### src/rtl/regbank_pkg.sv
// Register bank shared definitions: geometry, address/data types, ring helper.
// Latency: n/a (types and constants only).
// Backpressure: n/a.
package regbank_pkg;

    localparam int NUMREGS   = 32;
    localparam int DATAWIDTH = 32;
    // One extra address bit beyond what NUMREGS needs, matching the bank's port.
    localparam int ADDRW     = $clog2(NUMREGS) + 1;

    typedef logic [ADDRW-1:0]     regaddr_t;
    typedef logic [DATAWIDTH-1:0] regdata_t;

    // Wrap an index that is known to lie in [0, 2n-2] back into [0, n-1].
    function automatic int rr_wrap(input int a, input int n);
        return (a >= n) ? (a - n) : a;
    endfunction

endpackage

### src/rtl/regbank_wb_arbiter_rr_arbiter.sv
// Round-robin arbiter: grants the first requester at or after ptr, wrapping.
// Latency: purely combinational, no state.
// Backpressure: en=0 forces an all-zero grant.
// Ports: req (request vector), en (grant enable), ptr (search start index),
//        gnt (one-hot grant), gnt_idx (binary index of the grant, 0 if none).
module rr_arbiter
    import regbank_pkg::*;
#(
    parameter  int N  = 3,
    localparam int IW = (N > 1) ? $clog2(N) : 1
) (
    input  logic [N-1:0]  req,
    input  logic          en,
    input  logic [IW-1:0] ptr,
    output logic [N-1:0]  gnt,
    output logic [IW-1:0] gnt_idx
);

    logic          found;
    logic [IW-1:0] idx;

    // Walk the ring starting at ptr; the first set request wins.
    always_comb begin
        gnt     = '0;
        gnt_idx = '0;
        found   = 1'b0;
        idx     = '0;
        for (int k = 0; k < N; k++) begin
            idx = IW'(rr_wrap(int'(ptr) + k, N));
            if (en && !found && req[idx]) begin
                found      = 1'b1;
                gnt[idx]   = 1'b1;
                gnt_idx    = idx;
            end
        end
    end

endmodule

### src/rtl/regbank_wb_arbiter.sv
// Round-robin share of the register bank write port among NUMREQ writeback units.
// Latency: 1 cycle from accept (valid & ready) to we_o/waddr_o/wdata_o.
// Backpressure: stall_i or rst_i withholds every ready; unaccepted requests just wait.
// Ports: clk_i, rst_i (sync, active-high), stall_i, req_valid_i/req_ready_o (per requester),
//        req_addr_i/req_data_i (per requester), we_o/waddr_o/wdata_o (bank write port), busy_o.
module regbank_wb_arbiter #(
    parameter  int NUMREQ       = 3,
    parameter  int NUMREGS      = regbank_pkg::NUMREGS,
    parameter  int DATAWIDTH    = regbank_pkg::DATAWIDTH,
    parameter  bit ZERO_DISCARD = 1'b1,
    localparam int ADDRW        = $clog2(NUMREGS) + 1,
    localparam int IW           = $clog2(NUMREQ)
) (
    input  logic                             clk_i,
    input  logic                             rst_i,
    input  logic                             stall_i,
    input  logic [NUMREQ-1:0]                req_valid_i,
    output logic [NUMREQ-1:0]                req_ready_o,
    input  logic [NUMREQ-1:0][ADDRW-1:0]     req_addr_i,
    input  logic [NUMREQ-1:0][DATAWIDTH-1:0] req_data_i,
    output logic                             we_o,
    output logic [ADDRW-1:0]                 waddr_o,
    output logic [DATAWIDTH-1:0]             wdata_o,
    output logic                             busy_o
);

    logic [IW-1:0]        rr_ptr;
    logic [IW-1:0]        gnt_idx;
    logic [NUMREQ-1:0]    gnt;
    logic                 accept;
    logic                 discard;
    logic [ADDRW-1:0]     sel_addr;
    logic [DATAWIDTH-1:0] sel_data;

    // Reset is folded into the enable so ready is low in every reset cycle,
    // not only after the first reset edge.
    rr_arbiter #(.N(NUMREQ)) u_arb (
        .req     (req_valid_i),
        .en      (!stall_i && !rst_i),
        .ptr     (rr_ptr),
        .gnt     (gnt),
        .gnt_idx (gnt_idx)
    );

    assign req_ready_o = gnt;
    assign accept      = |gnt;
    assign sel_addr    = req_addr_i[gnt_idx];
    assign sel_data    = req_data_i[gnt_idx];

    // Register 0 is hardwired; the write is consumed (pointer advances) but
    // never reaches the bank.
    assign discard     = ZERO_DISCARD && (sel_addr == '0);

    assign busy_o      = (|req_valid_i) || we_o;

    always_ff @(posedge clk_i) begin
        if (rst_i) begin
            we_o    <= 1'b0;
            waddr_o <= '0;
            wdata_o <= '0;
            rr_ptr  <= '0;
        end else if (accept) begin
            we_o    <= !discard;
            waddr_o <= sel_addr;
            wdata_o <= sel_data;
            rr_ptr  <= IW'(regbank_pkg::rr_wrap(int'(gnt_idx) + 1, NUMREQ));
        end else begin
            we_o    <= 1'b0;
        end
    end

endmodule

### config.mk
export PLATFORM = ihp-sg13g2
export DESIGN_NAME = regbank_wb_arbiter
export DESIGN_NICKNAME = d
export VERILOG_FILES = /design/src/rtl/regbank_pkg.sv /design/src/rtl/regbank_wb_arbiter_rr_arbiter.sv /design/src/rtl/regbank_wb_arbiter.sv
export SDC_FILE = /design/constraint.sdc
export NUM_CORES = 1
export LEC_CHECK = 0
export ABC_AREA = 1
export BUFFER_PORTS_ARGS = -buffer_cell sg13g2_buf_2
export CORE_MARGIN = 20
export CORE_UTILIZATION = 50
export CTS_CLUSTER_DIAMETER = 30
export DETAILED_ROUTE_END_ITERATION = 10
export GPL_ROUTABILITY_DRIVEN = 0
export PLACE_DENSITY = 0.87
export SLEW_MARGIN = 40
export SYNTH_ARGS = -nofsm -noshare
export SYNTH_HDL_FRONTEND = slang
export SYNTH_SLANG_ARGS = --single-unit
### constraint.sdc
create_clock -name clk_i -period 2.65 [get_ports clk_i]
set_clock_uncertainty 0.1 [all_clocks]
set_input_delay 0.3975 -clock clk_i [delete_from_list [all_inputs] [get_ports clk_i]]
set_output_delay 0.3975 -clock clk_i [all_outputs]
set_load 0.02 [all_outputs]
==> metrics.json, run 1 <==
{
  "status": "finished, final reports clean",
  "final_clock_period_utilization_by_the_worst_path": 0.827,
  "cts.hold.buffers_added": 0,
  "num_antenna_cells": 0,
  "drtPass1Iterations": 4,
  "grtUsageTotal": 0.104,
  "clkLatencyLatePin_ns": 0.22,
  "numCtsBuffers": 9,
  "finalCoreUtilization": 0.743,
  "placement.io_buffers": 162,
  "grt-ovfl-total": 0,
  "n_fill_cell": 470,
  "timing.final.crit_period_ns": 2.19,
  "register_to_register_path_depth": 16,
  "synth-main-ff-cell": "dfrbpq_1",
  "cts_sinks": 41,
  "drt-vias-per-instance": 5.32,
  "fanout_violations": 0,
  "rsz0062_at_grt": "false",
  "die-width_um": 137,
  "finalWirelength_um": 14500,
  "post_synth_main_area_contributors": "dfrbpq_1 42%, o21ai_1 18%, a21oi_1 8.8%",
  "crit_top_cell": "nand2_1",
  "syn_std_cell_area_mm2": 0.00474,
  "grtUsagemetal4": 0.00123,
  "via_count_of_the_first_global_routing_pass": 3267,
  "h-tree-depth": 3,
  "postSynthAreaPerCell_um2": 12.6,
  "setup_viol_count_final": 0,
  "detail_route.drc_violations": 0,
  "worstPathArrival_ns": 2.19,
  "worst_path_max_delay_cell": "dfrbpq_1",
  "io_pins": 163,
  "yosys_register_bits": 41,
  "synthCells": 377,
  "synth_top_area_frac": 0.424,
  "drt-wirelength-per-cell_um": 23.5,
  "metal2_usage": 0.271,
  "multi_input_area_mm2": 0.00215,
  "tritoncts": "built",
  "timing.critical_path.cells": "nand2_2 > nand2_1 > nand2_1 > nand2_1 > nand2_1 > nand2_1 > nor2b_1 > nand2_2 > nor2_2 > nand2_2 > buf_2 > buf_2 > buf_1 > buf_1 > o21ai_1 > a21oi_1",
  "synth-seq-area-share": 0.424,
  "hold_violations": 0,
  "tapcell.inserted": 0,
  "end_kind": "flip-flop",
  "synth.yosys.warnings": 1,
  "dieArea_mm2": 0.0189,
  "core_area_mm2": 0.00916,
  "slew_viol_final": 0,
  "routed-via-count": 3275,
  "global_route_wire_length_before_repair_um": 21800,
  "yosysTopAreaCell": "dfrbpq_1",
  "power.leakage_nw": 181,
  "hold_path_startpoint": "wdata_o[7]",
  "crit_path_start_kind": "flip-flop",
  "hp-class": "flip-flop to flip-flop",
  "timing.max_cap.violations": 0,
  "first_iter_violations": 249,
  "metal3_demand_to_capacity_share_in_global_routing": 0.157,
  "grt_max_degree": 9,
  "num-nets-final": 731,
  "top_cells_by_count_synth": "96 x o21ai_1, 70 x inv_1, 46 x a21oi_1, 41 x dfrbpq_1, 25 x nand2_1",
  "critical-path-max-stage-delay_ns": 0.26,
  "detailed_place_hpwl_um": 12300,
  "timing.setup.critical_path_class": "flip-flop to flip-flop",
  "path_depth": 16,
  "ff2ff_setup_slack_ns": 0.46,
  "totalNegativeSetupSlack_ns": 0,
  "initial_core_util": 0.517,
  "layout-drive-gt1-share": 0.295,
  "min_delay_path_depth": 2,
  "area_delta_synth_final_pct": 43.7,
  "cts.root.buffer_cell": "buf_4",
  "slew_headroom": 0.854,
  "power_mw": 1.79,
  "clk_slew_on_worst_s_h_paths_ns": 0.05,
  "clock_tree.buffer_depth": 2,
  "buf_inv_stages_crit_path": 4,
  "cpLargestDelayFamily": "simple AND/OR/NAND/NOR gates",
  "die-height_um": 137,
  "worstPathMaxFanout": 8,
  "synth.distinct_cells": 19,
  "antenna_found_initial": 0,
  "cts-resized-gates": 0,
  "core.rowCount": 25,
  "postRouteAntennaNets": 0,
  "peakVddDrop_mv": 4.63,
  "power_density_mw_per_mm2": 263,
  "post-cts-setup-buffers": 0,
  "synth.most_common_cell": "o21ai_1",
  "timing.critical_path.required_ns": 2.65,
  "least_margin_pin_slew_ns": 0.366,
  "grt.busiest_layer": "Metal2",
  "max_freq_ghz": 0.456,
  "reg2reg_from": "rr_ptr[0]",
  "worstHoldEndpoint": "wdata_o[7]",
  "sequential_cell_area_mm2": 0.00201,
  "critical_path.reg2reg.endpoint": "wdata_o[14]"
}
[routing by layer]
metal / vias to the layer above / routed length [um]
Metal3: 101 / 6320
Metal1: 1712 / -
Metal2: 1460 / 7590
Metal4: 2 / 547
Metal5: - / 6
[stage by stage]
step / instance area, um^2 / setup WS [ns] / instances / hold slack, ns
floorplan: 5030 / 0.938 / 417 / 0.202
global placement: 6640 / 0.541 / 599 / 0.191
detailed placement: 6640 / 0.313 / 600 / 0.198
CTS: 6810 / 0.491 / 616 / 0.206
global route: 6810 / 0.261 / 616 / 0.195
finish: 6810 / 0.458 / 616 / 0.210
[kinds of logic after synthesis]
group                  share of synthesized area
buffers and inverters                      0.122
AOI/OAI and AO/OA                          0.318
DFF                                        0.424
and+or+nand+nor                            0.135
other                                    0.00153
[worst register-to-register path, stage by stage, from the launching register on]
cell      delay [ns]
dfrbpq_1        0.26
nand2_2         0.14
nand2_1         0.06
nand2_1         0.06
nand2_1         0.09
nand2_1         0.08
nand2_1         0.07
nor2b_1         0.13
nand2_2         0.15
nor2_2          0.16
nand2_2         0.14
buf_2           0.16
buf_2           0.10
buf_1           0.12
buf_1           0.09
o21ai_1         0.10
a21oi_1         0.05
[cells in the final DEF, fill, tap and decap left out]
cell type and count:
nand2_1 25, nand4_1 1, tiehi 41, nand2_2 4, a21oi_1 46, nand2b_1 7
inv_1 77, nor2b_1 2, nor3_1 4, dfrbpq_1 41, o21ai_1 96, buf_2 164
nor2_2 3, inv_2 1, nand3_1 9, nor2_1 24, buf_1 41, a22oi_1 20
buf_4 10
[layout make-up]
type	count	share of cell area
sequential	41	0.295
timing repair buffer	206	0.264
tie	41	0.0437
clock inverter	7	0.00559
clock buffer	9	0.0192
multi-input combinational	241	0.315
inverter	71	0.0570
[report_power, final]
| group | total, mW | internal [mW] | switching [mW] |
|---|---|---|---|
| Combinational | 0.504 | 0.198 | 0.306 |
| Sequential | 1.01 | 0.974 | 0.0363 |
| Clock | 0.277 | 0.133 | 0.145 |
[registers in the layout (all words and copies together), names as in the netlist]
name / count
wdata_o: 32
waddr_o: 6
rr_ptr: 2
we_o: 1
[worst max-delay path by stage]
stage,slack (ns),to,startpoint
floorplan,0.94,wdata_o[5],stall_i
global placement,0.54,wdata_o[28],rst_i
detailed placement,0.31,wdata_o[14],rst_i
CTS,0.49,wdata_o[14],rr_ptr[0]
global route,0.26,wdata_o[14],rr_ptr[0]
finish,0.46,wdata_o[14],rr_ptr[0]
Power figures use the tool's default switching activity.
==> run 2, diff against run 1 <==
--- a/config.mk
+++ b/config.mk
@@ -8,11 +8,11 @@
 export ABC_AREA = 1
 export BUFFER_PORTS_ARGS = -buffer_cell sg13g2_buf_2
 export CORE_MARGIN = 20
-export CORE_UTILIZATION = 50
+export CORE_UTILIZATION = 42
 export CTS_CLUSTER_DIAMETER = 30
 export DETAILED_ROUTE_END_ITERATION = 10
 export GPL_ROUTABILITY_DRIVEN = 0
-export PLACE_DENSITY = 0.87
+export PLACE_DENSITY = 0.78
 export SLEW_MARGIN = 40
 export SYNTH_ARGS = -nofsm -noshare
 export SYNTH_HDL_FRONTEND = slang
==> constraint.sdc (replaced) <==
create_clock -name clk_i -period 2 [get_ports clk_i]
set_clock_uncertainty 0.1 [all_clocks]
set_input_delay 0.3 -clock clk_i [delete_from_list [all_inputs] [get_ports clk_i]]
set_output_delay 0.3 -clock clk_i [all_outputs]
set_load 0.02 [all_outputs]
==> run 2 against run 1 <==
- hold slack got worse by 0.095 ns
- wire length decreased by 0.59%
- core utilization decreased by 9.2 points
- via count increased by 0.58%
- total power increased by 33%
- first-iteration DRC count decreased by 44%
- final cell count increased by 3.7%
- count of clock-buffer cells in the layout unchanged
- setup slack got worse by 0.36 ns
- critical path depth increased by 4
- non-clock buffer count increased by 23
==> metrics.json, run 2 (synthesis results as in run 1) <==
{
  "status": "finished, final reports clean",
  "area_delta_synth_final_pct": 48.7,
  "finalWorstSetupSlack_ns": 0.0939,
  "reg2reg_from": "rr_ptr[1]",
  "tapcell.inserted": 0,
  "cts_sinks": 41,
  "clock_tree.buffer_depth": 2,
  "peakVddDrop_mv": 3.37,
  "regMostFlops": "wdata_o",
  "worstPathArrival_ns": 1.90,
  "num-nets-final": 754,
  "n_fill_cell": 616,
  "register_to_register_path_depth": 20,
  "most-common-layout-cells": "169 x buf_2, 96 x o21ai_1, 77 x inv_1, 56 x buf_1, 46 x a21oi_1",
  "placement_stage_cell_area_mm2": 0.00666,
  "max_freq_ghz": 0.525,
  "io_pins": 163,
  "hold_violations": 0,
  "dieArea_mm2": 0.0214,
  "clk_slew_on_worst_s_h_paths_ns": 0.04,
  "core_area_mm2": 0.0108,
  "timing.critical_path.required_ns": 2.00,
  "via_count_of_the_first_global_routing_pass": 3248,
  "first_iter_violations": 139,
  "postRouteAntennaNets": 0,
  "mostFrequentLayoutCell": "buf_2",
  "power_mw": 2.38,
  "antenna_found_initial": 0,
  "timing.max_cap.violations": 0,
  "clkPwrFrac": 0.153,
  "slew_viol_final": 0,
  "highest_layer": "Metal4",
  "dr_wl_metal4_um": 393,
  "power.sequential.fraction": 0.563,
  "routed-via-count": 3294,
  "drtPass1Iterations": 4,
  "final.hold.worst_slack_ns": 0.115,
  "tritoncts": "built",
  "hold_path_startpoint": "rst_i",
  "power.switching_fraction": 0.269,
  "finalWirelength_um": 14400,
  "metal3WireLength_um": 6430,
  "grtUsageTotal": 0.0884,
  "power_density_mw_per_mm2": 338,
  "crit_path_start_kind": "flip-flop",
  "detailed_place_hpwl_um": 12200,
  "least_margin_pin_slew_ns": 0.184,
  "timing.setup.critical_path_class": "flip-flop to flip-flop",
  "slew_headroom": 0.927,
  "die-height_um": 146,
  "drt-wirelength-per-cell_um": 22.5,
  "num_antenna_cells": 0,
  "number_of_flip_flops_in_the_largest_register": 32,
  "core.rowCount": 27,
  "die-width_um": 146,
  "power.internal_mw": 1.74,
  "cp-startpoint": "rr_ptr[1]",
  "total_switching_power_mw": 0.641,
  "reg.largest.list": "wdata_o (32), waddr_o (6), rr_ptr (2)",
  "dpl.cell_count": 601,
  "layout-drive-gt1-share": 0.311,
  "fanout_violations": 0,
  "setup_viol_count_final": 0,
  "dp_worst_setup_slack_ns": 0.0646,
  "h-tree-depth": 3,
  "clkLatencyLatePin_ns": 0.22,
  "grt_max_degree": 9,
  "global_route_wire_length_before_repair_um": 21200,
  "cts.hold.buffers_added": 0,
  "initial_core_util": 0.438,
  "power.leakage_nw": 269,
  "final_clock_period_utilization_by_the_worst_path": 0.953,
  "power.share.combinational": 0.284,
  "numCtsBuffers": 9,
  "worstPathMaxFanout": 8,
  "cts.root.buffer_cell": "buf_4",
  "detail_route.drc_violations": 0,
  "end_kind": "flip-flop",
  "grt-ovfl-total": 0,
  "hp-class": "primary input to flip-flop",
  "metal2_length_um": 7560,
  "min_delay_path_depth": 2,
  "timing.final.crit_period_ns": 1.91,
  "final-instance-count-excl-fill": 639,
  "layout.cell_area.non_filler_mm2": 0.00705,
  "placement.io_buffers": 162,
  "drt-vias-per-instance": 5.15
}
-- run 2: per-stage QoR --
| stage | utilization | setup TNS, ns |
|---|---|---|
| after global routing | 0.651 | -0.149 |
| after global placement | 0.616 | 0 |
| final | 0.651 | 0 |
| after CTS | 0.635 | -0.00470 |
| after floorplan | - | 0 |
| after detailed placement | 0.616 | 0 |
-- run 2: cell type report --
class | instances | area (um^2) | share of cell area
inverters | 71 | 388 | 0.0551
flip-flops and latches | 41 | 2010 | 0.285
clock buffers | 9 | 131 | 0.0185
multi-input cells | 241 | 2180 | 0.309
repair buffers | 229 | 2010 | 0.285
tie cells | 41 | 298 | 0.0422
clock inverters | 7 | 38.1 | 0.00540
-- run 2: worst paths after layout --
check / to / slack (ns)
worst min register to register: wdata_o[7] / 0.20
worst max register to register: wdata_o[30] / 0.09
worst min-delay path: rr_ptr[1] / 0.12
worst max-delay path: wdata_o[30] / 0.09
-- run 2: repair_timing --
| item | 4_1_cts | 5_1_grt |
|---|---|---|
| setup endpoints to repair | 1 | 36 |
| setup buffers | 5 | 17 |
| resized for setup | 3 | 11 |
| pin swaps | 0 | 6 |
-- run 2: worst max-delay path, cell delays in order (launching register included) --
cell and delay [ns]:
dfrbpq_2 0.20, inv_2 0.05, nand2_2 0.09, nand2_1 0.05, nand2_1 0.06, nand2_2 0.08, nand2_2 0.08, nor2_2 0.08
nand3_1 0.15, buf_1 0.10, buf_1 0.07, buf_1 0.07, buf_1 0.07, nand2_1 0.04, nor2_2 0.04, buf_4 0.09
buf_4 0.09, o21ai_1 0.06, o21ai_1 0.07, o21ai_1 0.05, a21oi_1 0.08
-- run 2: power by group through the flow --
stage               Combinational, mW  Clock [mW]  Sequential, mW
global route                    0.747       0.413            1.35
CTS                             0.656       0.380            1.34
finish                          0.678       0.365            1.34
global placement                0.640           0            1.35
detailed placement              0.652           0            1.36
floorplan                       0.287           0            1.42
-- run 2: layer usage --
layer   track usage  up-vias
Metal1            -     1760
Metal2        0.218     1454
Metal3        0.142       80
Metal4      0.00366        0
Metal5            0        -
==> run 3, diff against run 2 <==
--- a/config.mk
+++ b/config.mk
@@ -7,12 +7,13 @@
 export LEC_CHECK = 0
 export ABC_AREA = 1
 export BUFFER_PORTS_ARGS = -buffer_cell sg13g2_buf_2
-export CORE_MARGIN = 20
 export CORE_UTILIZATION = 42
 export CTS_CLUSTER_DIAMETER = 30
+export CTS_CLUSTER_SIZE = 4
 export DETAILED_ROUTE_END_ITERATION = 10
 export GPL_ROUTABILITY_DRIVEN = 0
 export PLACE_DENSITY = 0.78
+export RECOVER_POWER = 100
 export SLEW_MARGIN = 40
 export SYNTH_ARGS = -nofsm -noshare
 export SYNTH_HDL_FRONTEND = slang
==> run 3 against run 2 <==
- via count fell by 2.6%
- non-clock buffer count shrank 18
- register-to-register slack improved by 0.07 ns
- hold slack got worse by 0.011 ns
- clock power grew 3%
- first-iteration DRC count is 120% higher
- sequential share of layout area grew 0.87 points
- final cell count is 2.8% lower
- core utilization fell by 1.6 points
- die area is 6.7% lower
- critical path depth decreased by 8
- count of clock-buffer cells in the layout did not move
- critical path type is now flip-flop to output port
- critical endpoint is now req_ready_o[1]
- largest cell class unchanged
- highest routed layer unchanged
==> metrics.json, run 3 (synthesis results as in run 1) <==
{
  "antenna_found_initial": 0,
  "drtPass1Iterations": 4,
  "clkLatencyLatePin_ns": 0.23,
  "detailed_place_hpwl_um": 11600,
  "max_freq_ghz": 0.522,
  "slew_viol_final": 0,
  "setup_viol_count_final": 0,
  "final_clock_period_utilization_by_the_worst_path": 0.957,
  "metal2_length_um": 7310,
  "global_route_wire_length_before_repair_um": 20800,
  "core.rowCount": 27,
  "least_margin_pin_slew_ns": 0.256,
  "dp_worst_setup_slack_ns": 0.00788,
  "regMostFlops": "wdata_o",
  "hp-class": "primary input to flip-flop",
  "timing.critical_path.cells": "inv_2 > nand2_2 > nand2_1 > nand2_1 > nand2_2 > nand3_1 > nor3_2 > nor2b_1 > nand2_2 > buf_8 > buf_8 > buf_2",
  "io_pins": 163,
  "power.leakage_nw": 275,
  "tritoncts": "built",
  "finalWirelength_um": 13700,
  "reg.largest.list": "wdata_o (32), waddr_o (6), rr_ptr (2)",
  "mostFrequentLayoutCell": "buf_2",
  "routed-via-count": 3209,
  "final-instance-count-excl-fill": 621,
  "placement.io_buffers": 162,
  "n_fill_cell": 641,
  "h-tree-depth": 3,
  "peakVddDrop_mv": 5.39,
  "dieArea_mm2": 0.0200,
  "finalWorstSetupSlack_ns": 0.0855,
  "postRouteAntennaNets": 0,
  "status": "finished, final reports clean",
  "via_count_of_the_first_global_routing_pass": 3322,
  "num-nets-final": 736,
  "critical-path-max-stage-delay_ns": 0.20,
  "power_mw": 2.35,
  "cts_sinks": 41,
  "layout.cell_area.non_filler_mm2": 0.00684,
  "timing.max_cap.violations": 0,
  "timing.final.crit_period_ns": 1.91,
  "slew_headroom": 0.898,
  "die-width_um": 141,
  "number_of_flip_flops_in_the_largest_register": 32,
  "most-common-layout-cells": "126 x buf_2, 96 x o21ai_1, 81 x buf_1, 76 x inv_1, 46 x a21oi_1",
  "metal3WireLength_um": 6120,
  "core_area_mm2": 0.0108,
  "num_antenna_cells": 0,
  "dpl.cell_count": 601,
  "power_density_mw_per_mm2": 344,
  "cpLargestDelayFamily": "simple AND/OR/NAND/NOR gates",
  "timing.setup.critical_path_class": "flip-flop to output port",
  "drt-wirelength-per-cell_um": 22.1,
  "hold_violations": 0,
  "numCtsBuffers": 9,
  "crit_path_start_kind": "flip-flop",
  "final.hold.worst_slack_ns": 0.105,
  "timing.critical_path.required_ns": 1.60,
  "cts.root.buffer_cell": "buf_4",
  "area_delta_synth_final_pct": 44.3,
  "dr_wl_metal4_um": 295,
  "tapcell.inserted": 0,
  "worstPathArrival_ns": 1.51,
  "initial_core_util": 0.440,
  "clock_tree.buffer_depth": 2,
  "worst_path_max_delay_cell": "dfrbpq_2",
  "grt-ovfl-total": 0,
  "grtUsageTotal": 0.0936,
  "crit_top_cell": "nand2_2",
  "grt_max_degree": 9,
  "first_iter_violations": 304,
  "end_kind": "output port",
  "die-height_um": 141,
  "worstPathMaxFanout": 8,
  "fanout_violations": 0,
  "buf_inv_stages_crit_path": 4,
  "layout-drive-gt1-share": 0.248,
  "drt-vias-per-instance": 5.17,
  "clk_slew_on_worst_s_h_paths_ns": 0.05,
  "placement_stage_cell_area_mm2": 0.00666,
  "detail_route.drc_violations": 0
}
## run 3: cell count changes in the layout (fill, tap and decap cells not counted), sizes merged
cell  delta
buf     -18
## run 3: final timing paths
check                   from        endpoint  slack [ns]  cells past startpoint
setup reg to reg   rr_ptr[1]     wdata_o[30]        0.16                     12
setup / recovery   rr_ptr[1]  req_ready_o[1]        0.09                     12
hold reg to reg   wdata_o[7]      wdata_o[7]        0.22                      2
hold / removal         rst_i       rr_ptr[1]        0.10                      2
## run 3: timing repair
action                     CTS  global route
setup endpoints to repair    4            28
resized for setup            4            10
setup buffers                2             2
pin swaps                    1             2
hold buffers                 0             0
## run 3: final cells by class
type | count | area, um^2 | area share
clock inverter | 7 | 38.1 | 0.00557
tie | 41 | 298 | 0.0435
multi-input combinational | 241 | 2170 | 0.317
sequential | 41 | 2010 | 0.294
timing repair buffer | 211 | 1810 | 0.264
clock buffer | 9 | 131 | 0.0191
inverter | 71 | 390 | 0.0570
## run 3: report_power, final
group / switching [mW] / internal (mW)
logic: 0.397 / 0.241
clock network: 0.199 / 0.176
registers: 0.0492 / 1.29
## run 3: metrics by stage
stage          setup TNS (ns)  utilization
6_report                    0        0.635
5_1_grt               -0.0440        0.635
4_1_cts                     0        0.636
3_5_place_dp                0        0.618
3_3_place_gp                0        0.618
2_1_floorplan               0            -
## run 3: layer usage
layer | up-vias | track usage | share of wire
Metal1 | 1722 | - | -
Metal2 | 1410 | 0.233 | 0.53
Metal3 | 77 | 0.151 | 0.45
Metal4 | 0 | 0 | 0.021
Metal5 | - | 0 | 0
